<file path="src/rtl/rs485_pkg.sv">
// Shared definitions for the RS485 UART transmitter and matching receiver.
package rs485_pkg;

  typedef enum logic [2:0] {
    IDLE  = 3'd0,
    LEAD  = 3'd1,
    START = 3'd2,
    DATA  = 3'd3,
    STOP  = 3'd4,
    TAIL  = 3'd5
  } tx_state_e;

  localparam int unsigned DATA_BITS            = 8;
  // 50 MHz board clock at 115200 baud
  localparam int unsigned CLKS_PER_BIT_DEFAULT = 434;

  // Counter width able to hold values 0..n-1, never narrower than one bit
  function automatic int unsigned ctr_width(input int unsigned n);
    return (n > 1) ? $clog2(n) : 1;
  endfunction

endpackage

</file>
<file path="src/rtl/uart_bit_timer.sv">
// Bit-time generator: one-cycle tick every CLKS_PER_BIT enabled cycles after load.
module uart_bit_timer
  import rs485_pkg::*;
#(
  parameter int unsigned CLKS_PER_BIT = CLKS_PER_BIT_DEFAULT
) (
  input  logic clock,
  input  logic reset,
  input  logic load,
  input  logic en,
  output logic tick
);

  localparam int unsigned     BW     = ctr_width(CLKS_PER_BIT);
  localparam logic [BW-1:0]   RELOAD = BW'(CLKS_PER_BIT - 1);

  logic [BW-1:0] cnt_q, cnt_d;

  assign tick = en && !load && (cnt_q == '0);

  // Down-counter reloads on load and on every terminal count
  always_comb begin
    cnt_d = cnt_q;
    if (load) begin
      cnt_d = RELOAD;
    end else if (en) begin
      cnt_d = (cnt_q == '0) ? RELOAD : cnt_q - BW'(1);
    end
  end

  // Counter register with synchronous reset
  always_ff @(posedge clock) begin
    if (reset) begin
      cnt_q <= '0;
    end else begin
      cnt_q <= cnt_d;
    end
  end

endmodule

</file>
<file path="src/rtl/rs485_uart_tx.sv">
// 8N1 LSB-first UART transmitter with RS485 driver/receiver enable control.
module rs485_uart_tx
  import rs485_pkg::*;
#(
  parameter int unsigned CLKS_PER_BIT = CLKS_PER_BIT_DEFAULT,
  parameter int unsigned DE_LEAD_BITS = 1,
  parameter int unsigned DE_TAIL_BITS = 1
) (
  input  logic       clock,
  input  logic       reset,
  input  logic       uart_tx_sig,
  input  logic [7:0] uart_tx_data,
  input  logic       r2t_delay,
  output logic       uart_idle,
  output logic       txd,
  output logic       de,
  output logic       re_n,
  output logic       tx_done
);

  localparam int unsigned   MULT_MAX  = (DE_LEAD_BITS > DE_TAIL_BITS) ? DE_LEAD_BITS : DE_TAIL_BITS;
  localparam int unsigned   MW        = ctr_width(MULT_MAX);
  localparam logic [MW-1:0] LEAD_LAST = MW'(DE_LEAD_BITS - 1);
  localparam logic [MW-1:0] TAIL_LAST = MW'(DE_TAIL_BITS - 1);
  localparam logic [2:0]    BIT_LAST  = 3'(DATA_BITS - 1);

  tx_state_e     state_q;
  logic [7:0]    shift_q;
  logic [2:0]    bit_cnt_q;
  logic [MW-1:0] mult_cnt_q;
  logic          txd_q;
  logic          de_q;
  logic          idle_q;
  logic          done_q;
  logic          accept;
  logic          bit_tick;

  assign accept    = (state_q == IDLE) && uart_tx_sig;
  assign uart_idle = idle_q;
  assign txd       = txd_q;
  assign de        = de_q;
  // Receiver is disabled exactly while the driver is enabled
  assign re_n      = de_q;
  assign tx_done   = done_q;

  uart_bit_timer #(
    .CLKS_PER_BIT(CLKS_PER_BIT)
  ) u_bit_timer (
    .clock(clock),
    .reset(reset),
    .load (accept),
    .en   (state_q != IDLE),
    .tick (bit_tick)
  );

  // Frame sequencer; outputs are registered from the next-state decision.
  // r2t_delay only matters in the accept cycle, so it selects LEAD/START
  // directly instead of being held for the whole frame.
  always_ff @(posedge clock) begin
    if (reset) begin
      state_q    <= IDLE;
      shift_q    <= '0;
      bit_cnt_q  <= '0;
      mult_cnt_q <= '0;
      txd_q      <= 1'b1;
      de_q       <= 1'b0;
      idle_q     <= 1'b1;
      done_q     <= 1'b0;
    end else begin
      done_q <= 1'b0;
      case (state_q)
        IDLE: begin
          if (uart_tx_sig) begin
            shift_q    <= uart_tx_data;
            bit_cnt_q  <= '0;
            mult_cnt_q <= '0;
            de_q       <= 1'b1;
            idle_q     <= 1'b0;
            if (r2t_delay && (DE_LEAD_BITS != 0)) begin
              state_q <= LEAD;
              txd_q   <= 1'b1;
            end else begin
              state_q <= START;
              txd_q   <= 1'b0;
            end
          end
        end
        LEAD: begin
          if (bit_tick) begin
            if (mult_cnt_q == LEAD_LAST) begin
              mult_cnt_q <= '0;
              state_q    <= START;
              txd_q      <= 1'b0;
            end else begin
              mult_cnt_q <= mult_cnt_q + MW'(1);
            end
          end
        end
        START: begin
          if (bit_tick) begin
            state_q <= DATA;
            txd_q   <= shift_q[0];
          end
        end
        DATA: begin
          if (bit_tick) begin
            if (bit_cnt_q == BIT_LAST) begin
              state_q <= STOP;
              txd_q   <= 1'b1;
            end else begin
              bit_cnt_q <= bit_cnt_q + 3'd1;
              shift_q   <= {1'b0, shift_q[7:1]};
              txd_q     <= shift_q[1];
            end
          end
        end
        STOP: begin
          if (bit_tick) begin
            if (DE_TAIL_BITS != 0) begin
              state_q <= TAIL;
            end else begin
              state_q <= IDLE;
              de_q    <= 1'b0;
              idle_q  <= 1'b1;
              done_q  <= 1'b1;
            end
          end
        end
        TAIL: begin
          if (bit_tick) begin
            if (mult_cnt_q == TAIL_LAST) begin
              mult_cnt_q <= '0;
              state_q    <= IDLE;
              de_q       <= 1'b0;
              idle_q     <= 1'b1;
              done_q     <= 1'b1;
            end else begin
              mult_cnt_q <= mult_cnt_q + MW'(1);
            end
          end
        end
        default: begin
          state_q <= IDLE;
          txd_q   <= 1'b1;
          de_q    <= 1'b0;
          idle_q  <= 1'b1;
        end
      endcase
    end
  end

endmodule
</file>
<file path="config.mk">
export PLATFORM = ihp-sg13g2
export DESIGN_NAME = rs485_uart_tx
export DESIGN_NICKNAME = d
export VERILOG_FILES = /design/src/rtl/rs485_pkg.sv /design/src/rtl/uart_bit_timer.sv /design/src/rtl/rs485_uart_tx.sv
export SDC_FILE = /design/constraint.sdc
export NUM_CORES = 1
export LEC_CHECK = 0
export BUFFER_PORTS_ARGS = -buffer_cell sg13g2_buf_2
export CAP_MARGIN = 20
export CORE_MARGIN = 17
export CORE_UTILIZATION = 60
export CTS_BUF_LIST = sg13g2_buf_4 sg13g2_buf_8
export DETAILED_ROUTE_END_ITERATION = 12
export PLACE_DENSITY = 0.8
export SLEW_MARGIN = 25
export SYNTH_ARGS = -nofsm -noshare
export SYNTH_HDL_FRONTEND = slang
export SYNTH_HIERARCHICAL = 1
export SYNTH_SLANG_ARGS = --single-unit
</file>
<file path="constraint.sdc">
create_clock -name clock -period 3.1 [get_ports clock]
set_clock_uncertainty 0.2 [all_clocks]
set_input_delay 0.62 -clock clock [delete_from_list [all_inputs] [get_ports clock]]
set_output_delay 0.62 -clock clock [all_outputs]
set_load 0.005 [all_outputs]
</file>
==> impl_metrics.env, run 1 <==
export IMPL_path_max_fanout=8
export IMPL_area_growth_pct=11.4
export IMPL_max_vdd_ir_drop_v=0.00192
export IMPL_num_fill_cells=239
export IMPL_rows=18
export IMPL_arrival_ns=1.97
export IMPL_drtIter0Drc=96
export IMPL_syn_inst=178
export IMPL_cpMaxStageDelayCell="dfrbpq_1"
export IMPL_place_ws_ns=0.898
export IMPL_port_buffers=16
export IMPL_r2r_slack_ns=1.0
export IMPL_p_sw_w=0.000366
export IMPL_min_path_type="reg -> reg"
export IMPL_hold_start="shift_q[7]"
export IMPL_rsz0062_at_grt="false"
export IMPL_cap_violations=0
export IMPL_gp_congestion=0.472
export IMPL_die_y_um=104
export IMPL_yosysWarnings=4
export IMPL_clock_sinks=27
export IMPL_power_density_mw_per_mm2=376
export IMPL_period_share=0.678
export IMPL_htreeDepth=2
export IMPL_cp_start_kind="register"
export IMPL_swShare=0.294
export IMPL_grt_busiest_layer="Metal2"
export IMPL_grt_max_degree=9
export IMPL_ios=17
export IMPL_yosysTopAreaCell="dfrbpq_1"
export IMPL_grt_util_metal4=0
export IMPL_cts_root_buffer="buf_4"
export IMPL_holdPathStages=2
export IMPL_synth_distinct_cells=35
export IMPL_core_area_mm2=0.00474
export IMPL_setup_viol_count_final=0
export IMPL_r2r_cells=10
export IMPL_status="finished clean"
export IMPL_tap_cell_count=0
export IMPL_track_usage=0.0670
export IMPL_holdBufCountCts=0
export IMPL_ant_nets=0
export IMPL_post_drt_wl_per_cell_um=21.0
export IMPL_setup_tns_ns=0
export IMPL_drv_fanout=0
export IMPL_end_kind="register"
export IMPL_p_leak_nw=103
export IMPL_min_period_ns=2.10
export IMPL_critPathMaxStageDelay_ns=0.26
export IMPL_fmax_mhz=476
export IMPL_grt_pass1_wl_um=8110
export IMPL_drive_gt1_frac=0.124
export IMPL_overflow=0
export IMPL_whs_ns=0.124
export IMPL_insertion_delay_ns=0.19
export IMPL_crit_chain="nor3_2, inv_1, nor2b_2, nand4_1, nor3_1, buf_1, and2_1, a22oi_1, a221oi_1, o21ai_1"
export IMPL_clkTransAtPathRegs_ns=0.05
export IMPL_die_w_um=104
export IMPL_vias=1316
export IMPL_finalHoldViolations=0
export IMPL_r2r_start="state_q[0]"
export IMPL_postSynthAreaPerCell_um2=16.7
export IMPL_cts_tree="built"
export IMPL_ys_seq_elements=27
export IMPL_netlist_area_mm2=0.00296
export IMPL_viasPerCell=5.82
export IMPL_p_int_w=0.000878
export IMPL_synth_top_area_frac=0.446
export IMPL_nets=239
export IMPL_cts_inserted_buffers=5
export IMPL_cts_resized_gates=0
export IMPL_synth_area_leaders="dfrbpq_1 45%, mux2_1 9.8%, a21oi_1 4.3%"
export IMPL_reg2reg_to="txd"
export IMPL_clkPwrFrac=0.104
export IMPL_critPathKind="reg -> reg"
export IMPL_max_slew_worst_pin_slew_ns=0.220
export IMPL_stdcell_count=226
export IMPL_dp_hpwl_um=3770
export IMPL_antenna_found_initial=0
export IMPL_initial_core_util=0.626
export IMPL_die_area_mm2=0.0109
export IMPL_slew_limit_headroom=0.912
export IMPL_grtUsagemetal2=0.180
export IMPL_clk_path_buf_depth=2
export IMPL_mostFrequentLayoutCells="27 x dfrbpq_1, 27 x tiehi, 16 x mux2_1, 16 x buf_2, 14 x a21oi_1"
export IMPL_hold_path_end="shift_q[7]"
export IMPL_firstDrtPassIters=4
export IMPL_setup_slack_ns=0.998
export IMPL_drv_slew=0
export IMPL_cp_required_ns=2.97
export IMPL_grt_pass1_vias=1354
export IMPL_use_metal3=0.0990
export IMPL_wirelength_um=4740
export IMPL_ys_flop_type="dfrbpq_1"
export IMPL_pwr_share_comb=0.360
export IMPL_cts_setup_buffers=0
export IMPL_synth_seq_area_share=0.446
export IMPL_p_seq_frac=0.536
export IMPL_drc=0
export IMPL_dp_cells=220
export IMPL_antenna_cells=0
## per-layer routing
| layer | routed length [um] | vias up |
|---|---|---|
| Metal5 | 0 | - |
| Metal3 | 1940 | 32 |
| Metal1 | - | 701 |
| Metal4 | 126 | 0 |
| Metal2 | 2670 | 583 |
## layout make-up
type,count,area [um^2],share of cell area
Inverter,9,49.0,0.0148
Clock buffer,5,72.6,0.0220
Clock inverter,1,5.44,0.00165
Timing Repair Buffer,26,218,0.0659
Sequential cell,27,1320,0.400
Tie cell,27,196,0.0593
Multi-Input combinational cell,131,1440,0.436
## power groups by stage
stage	clock network [W]	registers, W	logic (W)
floorplan	0	0.000651	0.000393
global placement	0	0.000667	0.000427
detailed placement	0	0.000673	0.000441
CTS	0.000135	0.000666	0.000444
global route	0.000149	0.000677	0.000496
finish	0.000129	0.000667	0.000448
## through the flow
step,total power [W],instance area (um^2),utilization
6_report,0.00124,3300,0.698
2_1_floorplan,0.00104,3150,-
3_3_place_gp,0.00109,3230,0.681
5_1_grt,0.00132,3300,0.698
3_5_place_dp,0.00111,3230,0.681
4_1_cts,0.00124,3300,0.698
## kinds of logic (layout without fill, tap and decap cells)
logic type | Yosys count | in the layout | share of synthesized area
multiplexers | 16 | 16 | 0.0979
other | 2 | 27 | 0.00490
flip-flops | 27 | 27 | 0.446
AO/OA/AOI/OAI | 28 | 28 | 0.0942
buffers and inverters | 18 | 41 | 0.0630
AND/OR/NAND/NOR | 81 | 81 | 0.264
XOR/XNOR | 6 | 6 | 0.0294
## state kept, by name (all words and copies together), names as in the netlist
signal and count:
bit_cnt_q 3, shift_q 8, tx_done 1, de 1
txd 1, state_q 3, uart_idle 1, u_bit_timer/cnt_q 9
## worst max-delay path, delay by kind of cell (launching register included)
kind | cells | cell delay [ns]
and+or+nand+nor | 5 | 0.85
buffers and inverters | 2 | 0.27
AOI/OAI and AO/OA | 3 | 0.39
DFF | 1 | 0.26
## worst max-delay path by stage
stage                             to   startpoint  cells past startpoint  slack, ns
after floorplan           shift_q[4]  uart_tx_sig                      7       1.29
after global placement           txd  uart_tx_sig                      9       1.04
after detailed placement         txd  uart_tx_sig                      9       0.90
after CTS                        txd   state_q[0]                     10       1.02
after global routing             txd   state_q[0]                     10       0.84
final                            txd   state_q[0]                     10        1.0
## cells in the mapped netlist, types with 3 or more instances
cell / number
a21oi_1: 14
or3_1: 3
inv_1: 9
or2_1: 3
nor2b_1: 11
and2_1: 11
nor4_1: 3
o21ai_1: 7
nand3_1: 3
dfrbpq_1: 27
nand2b_1: 5
nor2_1: 11
a21o_1: 3
buf_1: 3
nor3_1: 5
nand2_1: 9
xnor2_1: 5
nand4_1: 5
mux2_1: 16
Note: power is estimated with default switching activity, not from simulation.
==> inputs of run 2 (changes only) <==
--- a/config.mk
+++ b/config.mk
@@ -8,10 +8,10 @@
 export BUFFER_PORTS_ARGS = -buffer_cell sg13g2_buf_2
 export CAP_MARGIN = 20
 export CORE_MARGIN = 17
-export CORE_UTILIZATION = 60
+export CORE_UTILIZATION = 54
 export CTS_BUF_LIST = sg13g2_buf_4 sg13g2_buf_8
 export DETAILED_ROUTE_END_ITERATION = 12
-export PLACE_DENSITY = 0.8
+export PLACE_DENSITY = 0.75
 export SLEW_MARGIN = 25
 export SYNTH_ARGS = -nofsm -noshare
 export SYNTH_HDL_FRONTEND = slang
==> constraint.sdc (replaced) <==
create_clock -name clock -period 1.7 [get_ports clock]
set_clock_uncertainty 0.2 [all_clocks]
set_input_delay 0.34 -clock clock [delete_from_list [all_inputs] [get_ports clock]]
set_output_delay 0.34 -clock clock [all_outputs]
set_load 0.005 [all_outputs]
==> impl_metrics.env, run 2 (same netlist as run 1, synthesis figures left out) <==
export IMPL_status="finished clean"
export IMPL_place_area_mm2=0.00329
export IMPL_track_usage=0.0605
export IMPL_cp_startpoint="u_bit_timer/cnt_q[4]"
export IMPL_min_period_ns=1.60
export IMPL_rows=19
export IMPL_mostFrequentLayoutCells="27 x tiehi, 26 x dfrbpq_1, 22 x buf_1"
export IMPL_cp_required_ns=1.59
export IMPL_path_max_fanout=6
export IMPL_overflow=0
export IMPL_htreeDepth=2
export IMPL_grt_pass1_vias=1392
export IMPL_clk_path_buf_depth=2
export IMPL_num_fill_cells=283
export IMPL_r2r_slack_ns=0.1
export IMPL_antenna_found_initial=0
export IMPL_cts_tree="built"
export IMPL_nets=252
export IMPL_max_slew_worst_pin_slew_ns=0.211
export IMPL_drv_slew=0
export IMPL_period_share=0.941
export IMPL_setup_viol_count_final=0
export IMPL_port_buffers=16
export IMPL_min_path_type="in -> reg"
export IMPL_end_kind="register"
export IMPL_insertion_delay_ns=0.20
export IMPL_clock_sinks=27
export IMPL_clkTransAtPathRegs_ns=0.05
export IMPL_reg2reg_to="state_q[0]"
export IMPL_max_vdd_ir_drop_v=0.00784
export IMPL_cap_violations=0
export IMPL_grt_pass1_wl_um=8040
export IMPL_top_register="u_bit_timer/cnt_q"
export IMPL_cts_root_buffer="buf_4"
export IMPL_power_density_mw_per_mm2=688
export IMPL_drc=0
export IMPL_viasPerCell=5.74
export IMPL_holdBufCountCts=0
export IMPL_initial_core_util=0.562
export IMPL_arrival_ns=1.49
export IMPL_drtIter0Drc=133
export IMPL_cp_endpoint="state_q[0]"
export IMPL_cp_start_kind="register"
export IMPL_fmax_mhz=625
export IMPL_critPathKind="reg -> reg"
export IMPL_ant_nets=0
export IMPL_tap_cell_count=0
export IMPL_grt_max_degree=9
export IMPL_dp_hpwl_um=3850
export IMPL_core_area_mm2=0.00527
export IMPL_drv_fanout=0
export IMPL_die_y_um=108
export IMPL_r2r_start="u_bit_timer/cnt_q[4]"
export IMPL_antenna_cells=0
export IMPL_p_leak_nw=128
export IMPL_slew_limit_headroom=0.916
export IMPL_area_growth_pct=15.6
export IMPL_cts_inserted_buffers=5
export IMPL_firstDrtPassIters=4
export IMPL_ios=17
export IMPL_gp_congestion=0.487
export IMPL_vias=1372
export IMPL_whs_ns=0.118
export IMPL_drive_gt1_frac=0.142
export IMPL_largest_reg_flops=9
export IMPL_final_common_cell="tiehi"
export IMPL_postLayoutCellArea_mm2=0.00343
export IMPL_r2r_cells=8
export IMPL_final_core_util=0.650
export IMPL_die_area_mm2=0.0117
export IMPL_finalHoldViolations=0
export IMPL_reg_largest_list="u_bit_timer/cnt_q: 9 flops, shift_q: 8 flops"
export IMPL_post_drt_wl_per_cell_um=20.6
export IMPL_wirelength_um=4930
export IMPL_die_w_um=108
[run 2: layout make-up]
| cell class | count | area, um^2 | area share |
|---|---|---|---|
| multi-input cells | 131 | 1460 | 0.427 |
| flip-flops and latches | 27 | 1320 | 0.386 |
| repair buffers | 39 | 314 | 0.0916 |
| tie cells | 27 | 196 | 0.0572 |
| clock buffers | 5 | 72.6 | 0.0212 |
| inverters | 9 | 50.8 | 0.0148 |
| clock inverters | 1 | 5.44 | 0.00159 |
[run 2: power by group]
group	total [W]	switching, W	internal (W)
Sequential	0.00119	0.0000908	0.00110
Clock	0.000242	0.000131	0.000111
Combinational	0.000922	0.000483	0.000439
Total	0.00236	0.000705	0.00165
[run 2: worst min-delay path by stage]
stage	start	depth (start not counted)	slack, ns	endpoint
global placement	de	2	0.11	de
detailed placement	shift_q[7]	2	0.11	shift_q[7]
CTS	uart_tx_data[7]	3	0.11	shift_q[7]
global route	uart_tx_data[7]	3	0.11	shift_q[7]
floorplan	shift_q[7]	2	0.08	shift_q[7]
finish	uart_tx_data[7]	3	0.12	shift_q[7]
[run 2: critical path, cell delays in order, from the launching register on]
cell and delay (ns):
dfrbpq_1 0.23, nor3_2 0.14, nand4_1 0.18, nor3_2 0.17, buf_2 0.14, nand2b_1 0.09
a21oi_2 0.07, or3_1 0.16, a21o_1 0.10
[run 2: through the flow]
step	cells	TNS [ns]	worst slack, ns	total power (W)
2_1_floorplan	203	0	0.00143	0.00190
3_3_place_gp	229	0	0.102	0.00203
3_5_place_dp	229	0	0.0165	0.00208
4_1_cts	235	0	0.00159	0.00232
5_1_grt	239	-0.0112	-0.0112	0.00250
6_report	239	0	0.0995	0.00236
[run 2: repair_timing]
action                                  CTS  global route
endpoints found under the setup margin    0            16
gates resized for setup                   0             6
setup buffers                             0             4
[run 2: metal layers]
metal	vias up	wire (um)	share of wire	track usage
Metal1	731	-	-	-
Metal2	601	2590	0.53	0.152
Metal3	40	2100	0.43	0.0920
Metal4	0	237	0.048	0.00736
Metal5	-	0	0	0
==> inputs of run 3 (changes only) <==
--- a/config.mk
+++ b/config.mk
@@ -11,6 +11,7 @@
 export CORE_UTILIZATION = 54
 export CTS_BUF_LIST = sg13g2_buf_4 sg13g2_buf_8
 export DETAILED_ROUTE_END_ITERATION = 12
+export GPL_TIMING_DRIVEN = 0
 export PLACE_DENSITY = 0.75
 export SLEW_MARGIN = 25
 export SYNTH_ARGS = -nofsm -noshare
==> impl_metrics.env, run 3 (same netlist as run 1, synthesis figures left out) <==
export IMPL_status="finished clean"
export IMPL_track_usage=0.0640
export IMPL_metal2_length_um=2850
export IMPL_die_w_um=108
export IMPL_grt_pass1_wl_um=8650
export IMPL_antenna_found_initial=0
export IMPL_drtIter0Drc=110
export IMPL_drv_slew=0
export IMPL_path_max_fanout=5
export IMPL_routed_top_layer="Metal4"
export IMPL_port_buffers=16
export IMPL_wl_metal3_um=2100
export IMPL_rsz0062_at_grt="true"
export IMPL_end_kind="register"
export IMPL_firstDrtPassIters=4
export IMPL_insertion_delay_ns=0.20
export IMPL_setup_viol_count_final=0
export IMPL_overflow=0
export IMPL_cap_violations=0
export IMPL_antenna_cells=0
export IMPL_core_area_mm2=0.00527
export IMPL_period_share=0.985
export IMPL_max_slew_worst_pin_slew_ns=0.206
export IMPL_cts_tree="built"
export IMPL_ant_nets=0
export IMPL_whs_ns=0.100
export IMPL_post_drt_wl_per_cell_um=20.4
export IMPL_swShare=0.297
export IMPL_die_area_mm2=0.0117
export IMPL_r2r_slack_ns=0.03
export IMPL_min_path_type="in -> reg"
export IMPL_critPathKind="reg -> reg"
export IMPL_top_register="u_bit_timer/cnt_q"
export IMPL_largest_reg_flops=9
export IMPL_power_density_mw_per_mm2=688
export IMPL_clkPwrFrac=0.100
export IMPL_cpMaxStageDelayCell="dfrbpq_2"
export IMPL_clock_sinks=27
export IMPL_nets=265
export IMPL_arrival_ns=1.56
export IMPL_p_int_w=0.00174
export IMPL_finalHoldViolations=0
export IMPL_wirelength_um=5140
export IMPL_final_core_util=0.680
export IMPL_htreeDepth=2
export IMPL_crit_buf_inv=3
export IMPL_rows=19
export IMPL_critPathMaxStageDelay_ns=0.21
export IMPL_die_y_um=108
export IMPL_slew_limit_headroom=0.918
export IMPL_drive_gt1_frac=0.175
export IMPL_min_period_ns=1.67
export IMPL_vias=1416
export IMPL_drc=0
export IMPL_initial_core_util=0.562
export IMPL_reg_largest_list="u_bit_timer/cnt_q: 9 flops, shift_q: 8 flops"
export IMPL_grt_max_degree=9
export IMPL_gp_congestion=0.486
export IMPL_fmax_mhz=597
export IMPL_clk_path_buf_depth=2
export IMPL_viasPerCell=5.62
export IMPL_grt_pass1_vias=1431
export IMPL_max_vdd_ir_drop_v=0.00693
export IMPL_p_leak_nw=123
export IMPL_crit_chain="nor3_2, inv_2, nor2b_2, nand4_1, nor3_1, buf_2, buf_8, and2_2, a22oi_1, a221oi_1, o21ai_1"
export IMPL_tap_cell_count=0
export IMPL_cts_root_buffer="buf_4"
export IMPL_mostFrequentLayoutCells="29 x buf_1, 27 x tiehi, 24 x dfrbpq_1"
export IMPL_p_seq_frac=0.487
export IMPL_cp_required_ns=1.58
export IMPL_p_sw_w=0.000732
export IMPL_cp_top_family="simple AND/OR/NAND/NOR gates"
export IMPL_cts_inserted_buffers=5
export IMPL_pwr_share_comb=0.413
export IMPL_dp_hpwl_um=3690
export IMPL_final_common_cell="buf_1"
export IMPL_clkTransAtPathRegs_ns=0.05
export IMPL_drv_fanout=0
export IMPL_ios=17
export IMPL_route_metal4_wl_um=194
export IMPL_cp_start_kind="register"
export IMPL_area_growth_pct=20.9
run 3: cell count changes in the layout (fill, tap and decap cells not counted), moves of 2 or more:
cell / previous run / this run
dfrbpq_2: 1 / 3
dfrbpq_1: 26 / 24
buf_8: 0 / 3
buf_1: 22 / 29
buf_4: 5 / 7
run 3: power by group through the flow:
stage | Clock [W] | Sequential (W) | Combinational (W)
5_1_grt | 0.000277 | 0.00122 | 0.00112
4_1_cts | 0.000252 | 0.00120 | 0.000954
2_1_floorplan | 0 | 0.00119 | 0.000716
3_5_place_dp | 0 | 0.00121 | 0.000894
3_3_place_gp | 0 | 0.00120 | 0.000853
6_report | 0.000246 | 0.00120 | 0.00102
run 3: area by class of cell:
| cell class | instances | area, um^2 |
|---|---|---|
| timing repair buffer | 44 | 381 |
| clock inverter | 1 | 5.44 |
| buffer | 8 | 92.5 |
| multi-input combinational | 131 | 1460 |
| fill | 269 | 1690 |
| inverter | 9 | 52.6 |
| sequential | 27 | 1330 |
| clock buffer | 5 | 72.6 |
| tie | 27 | 196 |
run 3: layer usage:
layer	global-route usage	vias up
Metal1	-	752
Metal2	0.173	627
Metal3	0.0935	37
Metal4	0.00123	0
Metal5	0	-
run 3: final timing paths:
path	startpoint	to	cells past startpoint
worst max-delay path	state_q[1]	txd	11
worst min-delay path	reset	u_bit_timer/cnt_q[0]	2
worst max register to register	state_q[1]	txd	11
worst min register to register	de	de	2
run 3: metrics by stage:
| step | instance area (um^2) | total power, W | worst slack [ns] | TNS (ns) | instances |
|---|---|---|---|---|---|
| 2_1_floorplan | 3150 | 0.00190 | 0.00143 | 0 | 203 |
| 3_3_place_gp | 3290 | 0.00205 | -0.216 | -2.30 | 219 |
| 3_5_place_dp | 3350 | 0.00211 | -0.571 | -8.43 | 227 |
| 4_1_cts | 3510 | 0.00241 | -0.0366 | -0.232 | 244 |
| 5_1_grt | 3590 | 0.00262 | -0.0764 | -0.787 | 252 |
| 6_report | 3590 | 0.00247 | 0.0258 | 0 | 252 |
run 3: worst reg2reg max path, stage delays in order (launching register included):
cell	delay, ns
dfrbpq_2	0.21
nor3_2	0.06
inv_2	0.04
nor2b_2	0.11
nand4_1	0.15
nor3_1	0.13
buf_2	0.12
buf_8	0.07
and2_2	0.11
a22oi_1	0.11
a221oi_1	0.18
o21ai_1	0.08
run 3: repair_timing:
item / CTS / global route
endpoints found under the setup margin: 18 / 17
setup buffers: 13 / 10
hold buffers: 0 / 0
pin swaps: 7 / 10
gates resized for setup: 9 / 6
